--- config.mk ---
export PLATFORM = asap7
export DESIGN_NAME = int_sequencer
export DESIGN_NICKNAME = d
export VERILOG_FILES = /design/src/rtl/int_sequencer_pkg.sv /design/src/rtl/int_sequencer_nmi_edge_det.sv /design/src/rtl/int_sequencer.sv
export SDC_FILE = /design/constraint.sdc
export NUM_CORES = 1
export LEC_CHECK = 0
export BUFFER_PORTS_ARGS = -buffer_cell BUFx2_ASAP7_75t_R
export CAP_MARGIN = 10
export CORE_MARGIN = 2
export CORE_UTILIZATION = 30
export CORNER = TC
export DETAILED_ROUTE_END_ITERATION = 6
export GPL_TIMING_DRIVEN = 1
export HOLD_SLACK_MARGIN = 3.0
export PLACE_DENSITY = 0.69
export RECOVER_POWER = 50
export SYNTH_ARGS = -nofsm -noshare
export SYNTH_HDL_FRONTEND = slang
export SYNTH_SLANG_ARGS = --single-unit
--- constraint.sdc ---
# times in ps, capacitances in fF
create_clock -name phi1 -period 183 [get_ports phi1]
set_input_delay 9.15 -clock phi1 [delete_from_list [all_inputs] [get_ports phi1]]
set_output_delay 9.15 -clock phi1 [all_outputs]
set_load 10 [all_outputs]
--- src/rtl/int_sequencer_pkg.sv ---
// Shared definitions for the interrupt sequencer: int_type codes, vector addresses,
// sequence-cycle limits and FSM state type.
package int_sequencer_pkg;

  typedef enum logic [1:0] {
    IntBrk = 2'b00,
    IntIrq = 2'b01,
    IntNmi = 2'b10,
    IntRst = 2'b11
  } int_type_e;

  typedef enum logic {
    StIdle,
    StSeq
  } seq_state_e;

  localparam logic [15:0] VecNmi    = 16'hFFFA;
  localparam logic [15:0] VecRst    = 16'hFFFC;
  localparam logic [15:0] VecIrqBrk = 16'hFFFE;

  localparam logic [2:0] SeqCycFirst = 3'd1;
  localparam logic [2:0] SeqCycLast  = 3'd7;
  localparam logic [2:0] WrInhFirst  = 3'd3;
  localparam logic [2:0] WrInhLast   = 3'd5;
  localparam logic [2:0] SetICyc     = 3'd6;
  localparam logic [2:0] HijackLast  = 3'd5;

  function automatic logic [15:0] vec_for(int_type_e t);
    logic [15:0] v;
    case (t)
      IntNmi:  v = VecNmi;
      IntRst:  v = VecRst;
      default: v = VecIrqBrk;
    endcase
    return v;
  endfunction

endpackage

--- src/rtl/int_sequencer_nmi_edge_det.sv ---
// NMI rising-edge detector with sticky pending flag; req_o includes an edge seen this
// cycle so a request and its consumption can happen in the same cycle.
module int_sequencer_nmi_edge_det (
  input  logic clk_i,
  input  logic rst_i,
  input  logic en_i,
  input  logic nmi_i,
  input  logic clr_i,
  output logic req_o
);

  logic nmi_prev_q;
  logic pend_q, pend_d;
  logic edge_now;

  assign edge_now = en_i & nmi_i & ~nmi_prev_q;
  assign req_o    = pend_q | edge_now;

  always_comb begin
    pend_d = pend_q;
    if (en_i) begin
      pend_d = req_o & ~clr_i;
    end
  end

  // Sampling nmi during reset stops a level held across reset from looking like an edge.
  always_ff @(posedge clk_i) begin
    if (rst_i) begin
      nmi_prev_q <= nmi_i;
      pend_q     <= 1'b0;
    end else if (en_i) begin
      nmi_prev_q <= nmi_i;
      pend_q     <= pend_d;
    end
  end

endmodule

--- src/rtl/int_sequencer.sv ---
// Interrupt sequencer: selects RST/NMI/IRQ/BRK at instruction boundaries and steps a
// 7-cycle push/vector sequence. Define INT_NMI_HIJACK_EN to let NMI hijack IRQ/BRK.
module int_sequencer
  import int_sequencer_pkg::*;
(
  input  logic        phi1,
  input  logic        rst,
  input  logic        rdy,
  input  logic        nmi,
  input  logic        irq,
  input  logic        t1_now,
  input  logic [7:0]  opcode,
  input  logic        i_flag,
  output logic        force_brk,
  output logic [1:0]  int_type,
  output logic [15:0] vec_addr,
  output logic        b_flag,
  output logic        wr_inhibit,
  output logic        set_i,
  output logic        busy,
  output logic [2:0]  seq_cyc
);

  seq_state_e state_q, state_d;
  logic [2:0] seq_cyc_q, seq_cyc_d;
  int_type_e  int_type_q, int_type_d;
  logic       b_flag_q, b_flag_d;
  logic       rst_pend_q, rst_pend_d;

  logic nmi_req, nmi_clr;
  logic irq_req, brk_req, boundary, hw_sel, any_sel;

  int_sequencer_nmi_edge_det nmi_edge_det (
    .clk_i (phi1),
    .rst_i (rst),
    .en_i  (rdy),
    .nmi_i (nmi),
    .clr_i (nmi_clr),
    .req_o (nmi_req)
  );

  assign irq_req  = irq & ~i_flag;
  assign brk_req  = (opcode == 8'h00);
  assign boundary = (state_q == StIdle) & t1_now & rdy;
  assign hw_sel   = boundary & (rst_pend_q | nmi_req | irq_req);
  assign any_sel  = hw_sel | (boundary & brk_req);

`ifdef INT_NMI_HIJACK_EN
  logic hijack;
  assign hijack = (state_q == StSeq) && (seq_cyc_q <= HijackLast) && nmi_req &&
                  ((int_type_q == IntIrq) || (int_type_q == IntBrk));
`endif

  always_ff @(posedge phi1) begin
    if (rst) begin
      state_q <= StIdle;
    end else begin
      state_q <= state_d;
    end
  end

  always_comb begin
    state_d = state_q;
    case (state_q)
      StIdle:  if (any_sel) state_d = StSeq;
      StSeq:   if (rdy && (seq_cyc_q == SeqCycLast)) state_d = StIdle;
      default: state_d = StIdle;
    endcase
  end

  always_comb begin
    seq_cyc_d  = seq_cyc_q;
    int_type_d = int_type_q;
    b_flag_d   = b_flag_q;
    rst_pend_d = rst_pend_q;
    nmi_clr    = 1'b0;
    if (any_sel) begin
      seq_cyc_d = SeqCycFirst;
      if (rst_pend_q) begin
        int_type_d = IntRst;
        rst_pend_d = 1'b0;
      end else if (nmi_req) begin
        int_type_d = IntNmi;
        nmi_clr    = 1'b1;
      end else if (irq_req) begin
        int_type_d = IntIrq;
      end else begin
        int_type_d = IntBrk;
      end
      b_flag_d = (int_type_d == IntBrk);
    end else if ((state_q == StSeq) && rdy) begin
      seq_cyc_d = (seq_cyc_q == SeqCycLast) ? 3'd0 : seq_cyc_q + 3'd1;
`ifdef INT_NMI_HIJACK_EN
      // b_flag stays as captured so a hijacked BRK still pushes B=1.
      if (hijack) begin
        int_type_d = IntNmi;
        nmi_clr    = 1'b1;
      end
`endif
    end
  end

  always_ff @(posedge phi1) begin
    if (rst) begin
      seq_cyc_q  <= 3'd0;
      int_type_q <= IntRst;
      b_flag_q   <= 1'b0;
      rst_pend_q <= 1'b1;
    end else begin
      seq_cyc_q  <= seq_cyc_d;
      int_type_q <= int_type_d;
      b_flag_q   <= b_flag_d;
      rst_pend_q <= rst_pend_d;
    end
  end

  always_comb begin
    force_brk  = hw_sel & ~rst;
    int_type   = int_type_q;
    vec_addr   = vec_for(int_type_q);
    b_flag     = b_flag_q;
    wr_inhibit = (int_type_q == IntRst) && (seq_cyc_q >= WrInhFirst) &&
                 (seq_cyc_q <= WrInhLast);
    set_i      = (seq_cyc_q == SetICyc);
    busy       = (seq_cyc_q != 3'd0);
    seq_cyc    = seq_cyc_q;
  end

endmodule

Yosys cells after proc, flatten, opt, wreduce, memory -nomap -nowiden:

Index checks and enable logic that the tools add are counted.

* add/subtract/negate cells: 1
* $lt $le $gt $ge: 2
* equality and inequality tests: 4
* muxes and demuxes: 16
* bitwise gates (word level): 18
* reduce and logical (&&, ||, !) cells: 10

Operator list (number)
* two-way mux 1 bit: 10
* AND 1 bit: 9
* logical NOT 8 bit: 1
* equality test 3 bit (second input constant): 2
* two-way mux 2 bit: 3
* case mux 3 bit (2 select lines): 1
* NOT 1 bit: 5
* equality test 2 bit (second input constant): 2
* logical AND 1 bit: 4
* bitwise OR 1 bit: 4
* nonzero test 2 bit: 2
* adder 3 x 1 -> 3 bit (second input constant): 1
* >= comparator 3 x 2 -> 1 bit (second input constant): 1
* less-or-equal comparator 3 bit (second input constant): 1
* two-way mux 3 bit: 1
* nonzero test 3 bit: 1
* logical NOT 2 bit: 1
* case mux 1 bit (2 select lines): 1
* OR reduction 2 bit: 1

* bits in registers: 10
* output and inout port bits: 26
* word-level logic and storage cells: 59

Longest topological paths before layout:

Gate-level depths: netlist of the first run.

* depth after elaboration: 10
* mapped depth: 5
* mapped depth without buffers: 4

By module:

Synthesis of the first run repeated with hierarchy kept, for this count alone.

* cells, all modules: 85
* area total of the unflattened synthesis: 9.156 um2

Modules (own cells, without submodules)
* int_sequencer: times used 1, cells an instance 75, area each 7.815 um2, seq. area each 2.333 um2
* int_sequencer_nmi_edge_det: times used 1, cells an instance 10, area each 1.341 um2, seq. area each 0.583 um2

Worst setup path before layout of the first run:

Ideal clock, no wire load.

* path kind: register to output
* from: register seq_cyc_q[2] (netlist: seq_cyc[2])
* to: output port wr_inhibit
* arrival time: 211.9 ps
* required time: 173.8 ps
* setup slack: -38.1 ps
* stages on the path, launching flop included: 5
* path buffers: 0
* path through: DFFHQNx1 -> INVx1 -> OR3x1 -> OA21x2 -> NOR2x1

* longest elaborated chain between the ends: 3
* elaborated cells on any way between the ends: 4

Ends and longest elaborated chain
* start: declaration: RTL line int_sequencer.sv:25 `logic [2:0] seq_cyc_q, seq_cyc_d;`
* start signal: assignment: RTL line int_sequencer.sv:110 `seq_cyc_q <= seq_cyc_d;`
* >= comparator 3 x 2 -> 1 bit: RTL line int_sequencer.sv:122 `wr_inhibit = (int_type_q == IntRst) && (seq_cyc_q >= WrInhFirst) &&`
* logical AND 1 bit: RTL line int_sequencer.sv:122
* logical AND 1 bit (*): RTL line int_sequencer.sv:122
* end: declaration: RTL line int_sequencer.sv:18 `output logic wr_inhibit,`

Every way passes the cells marked *; elsewhere a longest branch is shown, timed or not.

Worst setup path after layout of the first run:

* from: register nmi_edge_det.nmi_prev_q
* to: output port force_brk

* longest elaborated chain between the ends: 7

Ends and longest elaborated chain
* start: declaration: RTL line int_sequencer_nmi_edge_det.sv:12 `logic nmi_prev_q;`
* start signal: assignment: RTL line int_sequencer_nmi_edge_det.sv:29 `nmi_prev_q <= nmi_i;`
* start signal: assignment: RTL line int_sequencer_nmi_edge_det.sv:32 `nmi_prev_q <= nmi_i;`
* NOT 1 bit: RTL line int_sequencer_nmi_edge_det.sv:16 `assign edge_now = en_i & nmi_i & ~nmi_prev_q;`
* AND 1 bit: RTL line int_sequencer_nmi_edge_det.sv:16
* bitwise OR 1 bit: RTL line int_sequencer_nmi_edge_det.sv:17 `assign req_o = pend_q | edge_now;`
* bitwise OR 1 bit (2 in a row): RTL line int_sequencer.sv:45 `assign hw_sel = boundary & (rst_pend_q | nmi_req | irq_req);`
* AND 1 bit: RTL line int_sequencer.sv:45
* AND 1 bit: RTL line int_sequencer.sv:118 `force_brk = hw_sel & ~rst;`
* end: declaration: RTL line int_sequencer.sv:14 `output logic force_brk,`

Every way passes these cells.

==> results of run 1 <==
-- repair_timing --
item                                    CTS  global route
endpoints found under the hold margin     3             0
setup buffers                             4             3
pin swaps                                 7             5
endpoints found under the setup margin   13            16
hold buffers                              2             0
gates resized for setup                  18             8
-- cell usage after synthesis --
| library cell | n |
|---|---|
| BUFx2 | 19 |
| INVx1 | 13 |
| DFFHQNx1 | 10 |
| NAND2x1 | 5 |
| AND3x1 | 4 |
| NOR2x1 | 4 |
| AND2x2 | 3 |
| AND4x1 | 3 |
| AOI21x1 | 3 |
| OAI21x1 | 3 |
| OR2x2 | 3 |
| OR3x1 | 3 |
| NAND3x1 | 2 |
| OA21x2 | 2 |
| OR4x1 | 2 |
| AND3x2 | 1 |
| AND4x2 | 1 |
| AO21x2 | 1 |
| AO221x2 | 1 |
| AOI22x1 | 1 |
| OA211x2 | 1 |
| OR5x1 | 1 |
| TIEHIx1 | 1 |
| TIELOx1 | 1 |
| XNOR2x2 | 1 |
-- critical path: cells and delay by family (launching register included) --
kind	cells	cell delay [ps]
compound gates	1	41
flops	1	60
simple gates	3	57
buf+inv	1	23
-- cells by family (layout without fill, tap and decap cells) --
group	after synthesis	count (layout)	share of synthesized area
XOR/XNOR	1	1	0.0166
AND/OR/NAND/NOR	32	32	0.321
other	2	14	0.00908
buffers and inverters	32	65	0.203
AO/OA/AOI/OAI	12	12	0.148
flip-flops	10	10	0.303
-- state kept, by name, summed over array words and instances (netlist names) --
register / flops
seq_cyc: 3
int_type: 2
b_flag: 1
nmi_edge_det.nmi_prev_q: 1
nmi_edge_det.pend_q: 1
rst_pend_q: 1
state_q: 1
-- cell type report --
class	instances	area, um^2	share of cell area
well taps	40	1.17	0.0784
inverters	13	0.642	0.0431
tie cells	14	0.612	0.0411
repair buffers	48	4.48	0.301
multi-input cells	45	4.74	0.318
flip-flops and latches	10	2.92	0.196
clock buffers	4	0.335	0.0225
-- per-layer routing --
metal  vias up  share of wire  GRT usage
M7           -              0          0
M2         401           0.33     0.0549
M5           0           0.11     0.0163
M3          52           0.44     0.0642
M6           0              0          0
M4          29           0.12     0.0259
M1         349              -          -
-- power groups by stage --
stage                     combinational, mW  sequential (mW)  clock, mW
after floorplan                      0.0592           0.0732          0
after global placement               0.0686           0.0741          0
after detailed placement             0.0689           0.0743          0
after CTS                            0.0755           0.0716     0.0506
after global routing                 0.0834           0.0716     0.0527
final                                0.0804           0.0715     0.0496
-- worst max path at each step --
stage                       to  slack (ps)  cells past startpoint
detailed placement   force_brk         -19                      5
floorplan           seq_cyc[1]         -18                      4
CTS                  force_brk         -50                      5
finish               force_brk         -48                      5
global route         force_brk         -55                      5
global placement     force_brk         -16                      5
-- through the flow --
step / utilization / setup slack [ps] / instances / hold WS [ps]
after CTS: 0.478 / -49.7 / 171 / 5.73
after detailed placement: 0.435 / -19.0 / 161 / 38.5
after floorplan: - / -18.2 / 101 / 20.0
after global routing: 0.496 / -54.7 / 174 / 6.87
after global placement: 0.435 / -15.6 / 161 / 40.0
final: 0.496 / -47.6 / 174 / 6.00
==> metrics.txt, run 1 <==
Sw Ratio=0.378; most frequent cells in the layout=22 x BUFx2, 21 x BUFx3, 13 x TIEHIx1; path depth of the worst reg2reg path=5; Fillers=172; Cells after Synth=89; Synth-to-Final Area Change=54.5%; post-synthesis register bit count=10; Worst R2R End=seq_cyc[1]; Slew Viols, Final=0; sequential area share after synthesis=0.303; antenna-violating nets left=0; Layout Nets=150; PD cells=13500 nW/um^2; fin worst setup slack=-47.6 ps; CTS H-tree lvls=1; final wirelength=246 um; Synth Area per Inst=0.108 um^2; GR Util All Layers=0.0328; peak supply drop=0.00652 V; CTS sink count=10; skew final=3.26 ps; Int Pwr=125 uW; Final Cycle Share=1.26; critical path startpoint=nmi_edge_det.nmi_prev_q; top cell type by total area after synthesis=DFFHQNx1; WL M3=108 um; Rel. slew slack=0.814; WL M2=82 um; chip height=9.67 um; Max Root-Sink Buffers=2; CTS tree=built; Hold Path Class=input pin to flop; failing checks=negative setup slack; vias in the first global route=823; DR vias/cell=4.78; DR iter-0 viols=9; worst reg2reg startpoint=nmi_edge_det.nmi_prev_q; Crit Path Category=flop to output port; crit-path max cell delay=60 ps; DP HPWL=215 um; Synth Warn #=1; first-pass GRT wire length=381 um; PnR Total Power=202 uW; total congestion overflow=0; max_cap viols=0; crit path max-delay cell type=DFFHQNx1; WHS Path Cells=4; share of cells above drive strength 1=0.522; Static Leakage=15.6 nW; ANT cells=0; status=finished with violations; sw power=76.1 uW; die area=93.5 um^2; largest net degree at the start of global routing=9; min-delay src=irq; total number of vias=831; leading cell type in the layout, fill and taps excluded=BUFx2; Core Region=30.0 um^2; Comb pwr share=0.399; Worst-Skew Late Latency=40 ps; Die X=9.67 um; clock period minus worst slack=231 ps; CP Launch Type=flop; area share of the largest cell type after synthesis=0.303; r2r setup slk=-33 ps; CTS clk-pin slew, worst paths=21 ps; required time worst endpoint=174 ps; Final Instance Area=14.9 um^2; FMAX=4340 MHz; most area-consuming cells after synthesis=DFFHQNx1 30%, BUFx2 14%, INVx1 5.9%, NAND2x1 4.5%, AND3x1 3.6%; starting density of the core=0.321; TritonCTS buffer count=3; final hold vios=0; Netlist cell types=25; IO Pins=41; CP Capture Type=output port; Flop pwr share=0.355; RSZ-0062 raised after global routing=yes; detailed-route DRC error count=0; Hold EP=int_type[0]; Finish-stage setup viols=11; setup TNS=-252 ps; standard-cell rows=20; M4 Wirelength=29 um; worst slew pin tran=59.4 ps; WP data arrival=221 ps; GPL Wtd Cong=0.470; drt pass-1 iters=2; Placed Area=13.1 um^2; WL/cell=1.41 um; Netlist Area Pre-Place=9.64 um^2; Port Buf Inserts=26; Clk pwr share=0.246; CP Max Fanout=3; clock root cell=BUFx2; crit-path cells=NAND3x1 -> OA211x2 -> OR2x2 -> NOR2x2 -> BUFx6f
(Power assumes the default switching activity.)
==> run 2, diff against run 1 <==
- PLACE_DENSITY: 0.69 -> 0.61
==> run 2 against run 1 <==
  * Critical endpoint unchanged
  * Global-route usage hardly changed
  * Die area did not move
  * Sequential share of layout area is 0.34 points lower
  * First-iteration DRC count is 22% lower
  * Register-to-register slack gained 4 ps
  * Routed wire length is 4.5% higher
  * The run still ends with negative setup slack unresolved
  * Highest routed layer unchanged
==> metrics.txt, run 2 (synthesis results as in run 1) <==
max_cap viols=0 (unchanged); Core Region=30.0 um^2 (unchanged); final hold vios=0 (unchanged); most frequent cells in the layout=25 x BUFx2, 23 x BUFx3, 13 x TIEHIx1; chip height=9.67 um (unchanged); FMAX=4380 MHz (+0.96%); PD cells=12400 nW/um^2 (-8.3%); Worst-Skew Late Latency=39 ps (about the same); Fillers=178 (+3.5%); WL/cell=1.44 um (+2.1%); DP HPWL=220 um (+2.7%); Static Leakage=16.3 nW (+5.1%); Synth-to-Final Area Change=57.2%; first-pass GRT wire length=379 um (-0.52%); worst slew pin tran=51.3 ps (-8.10 ps); total congestion overflow=0 (unchanged); number of flip-flops under the largest register name=3 (unchanged); clock period minus worst slack=228 ps (-2.19 ps); placed cells=164 (+1.9%); RSZ-0062 raised after global routing=yes; die area=93.5 um^2 (unchanged); CTS H-tree lvls=1 (unchanged); GR Util All Layers=0.0326 (-0.000231); CTS sink count=10 (unchanged); Crit Path Category=flop to output port; final wirelength=257 um (+4.5%); IO Pins=41 (unchanged); largest net degree at the start of global routing=9 (unchanged); required time worst endpoint=174 ps (about the same); Final Cycle Share=1.25 (-0.0119); Core Util, Final=0.504 (+0.00874); Die X=9.67 um (unchanged); CP Max Fanout=2 (-1); starting density of the core=0.321 (unchanged); antenna-violating nets left=0 (unchanged); GPL Wtd Cong=0.475 (+1.1%); CTS clk-pin slew, worst paths=19 ps (-2 ps); leading cell type in the layout, fill and taps excluded=BUFx2; Port Buf Inserts=26 (unchanged); CP Launch Type=flop; failing checks=negative setup slack; WP data arrival=219 ps (-2 ps); DR iter-0 viols=7 (-2); standard-cell rows=20 (unchanged); peak supply drop=0.00586 V (-10%); Hold WS=9.46 ps (+3.47 ps); total number of vias=854 (+2.8%); share of cells above drive strength 1=0.536 (+0.0138); drt pass-1 iters=2 (unchanged); Max Root-Sink Buffers=2 (unchanged); TritonCTS buffer count=3 (unchanged); CTS tree=built; Hold Path Class=input pin to flop; skew final=2.34 ps (-0.917 ps); status=finished with violations; detailed-route DRC error count=0 (unchanged); clock root cell=BUFx2; fin worst setup slack=-45.5 ps (+2.19 ps); Finish-stage setup viols=10 (-1); ANT cells=0 (unchanged); multi-input logic area=4.74 um^2 (unchanged); Layout Nets=155 (+3.3%); DR vias/cell=4.80 (+0.46%); count of non-filler cells in the finished layout=178 (+2.3%); CP Capture Type=output port; Storage cell area=2.92 um^2 (unchanged); vias in the first global route=864 (+5.0%); Rel. slew slack=0.840 (+0.0253); PnR Total Power=188 uW (-6.6%); setup TNS=-205 ps (+47.2 ps); Slew Viols, Final=0 (unchanged)
run 2: path summary, 6_finish.rpt:
kind / from / end / slack (ps) / depth (start not counted)
min: irq / int_type[0] / 9 / 4
max reg2reg: rst_pend_q / int_type[1] / -29 / 5
max: rst_pend_q / force_brk / -45 / 5
min reg2reg: b_flag / b_flag / 66 / 2
run 2: metrics by stage:
step,cell area (um^2),setup slack (ps)
floorplan,10.3,-18.2
global placement,13.3,-16.1
detailed placement,13.3,-17.7
CTS,14.6,-48.5
global route,15.1,-52.8
finish,15.1,-45.5
run 2: critical path, cell delays in order, from the launching register on:
cell and delay, ps:
DFFHQNx1 54, AND2x2 25, OA211x2 37, OR2x2 29, NOR2x2 11, BUFx6f 23
run 2: power breakdown:
| part | total [mW] | internal, mW | switching, mW |
|---|---|---|---|
| clock | 0.0380 | 0.0169 | 0.0211 |
| sequential | 0.0712 | 0.0688 | 0.00237 |
| combinational | 0.0789 | 0.0283 | 0.0506 |
| total | 0.188 | 0.114 | 0.0741 |
run 2: area by class of cell:
| cell class | count | area share |
|---|---|---|
| inverter | 13 | 0.0414 |
| multi-input combinational | 45 | 0.313 |
| timing repair buffer | 53 | 0.321 |
| sequential | 10 | 0.192 |
| tie | 14 | 0.0404 |
| tap | 40 | 0.0770 |
| clock buffer | 3 | 0.0144 |
run 2: what timing repair did:
| item | in CTS | in global routing |
|---|---|---|
| setup buffers | 6 | 3 |
| endpoints found under the hold margin | 3 | 0 |
| setup endpoints to repair | 13 | 14 |
| pin swaps | 11 | 5 |
| gates resized for setup | 14 | 9 |
| hold buffers | 2 | 0 |
run 2: layer usage:
metal / global-route usage / routed length (um) / vias up
M4: 0.0183 / 25 / 29
M6: 0 / 0 / 0
M2: 0.0568 / 89 / 419
M1: - / - / 358
M3: 0.0622 / 112 / 48
M7: 0 / 0 / -
M5: 0.0231 / 30 / 0
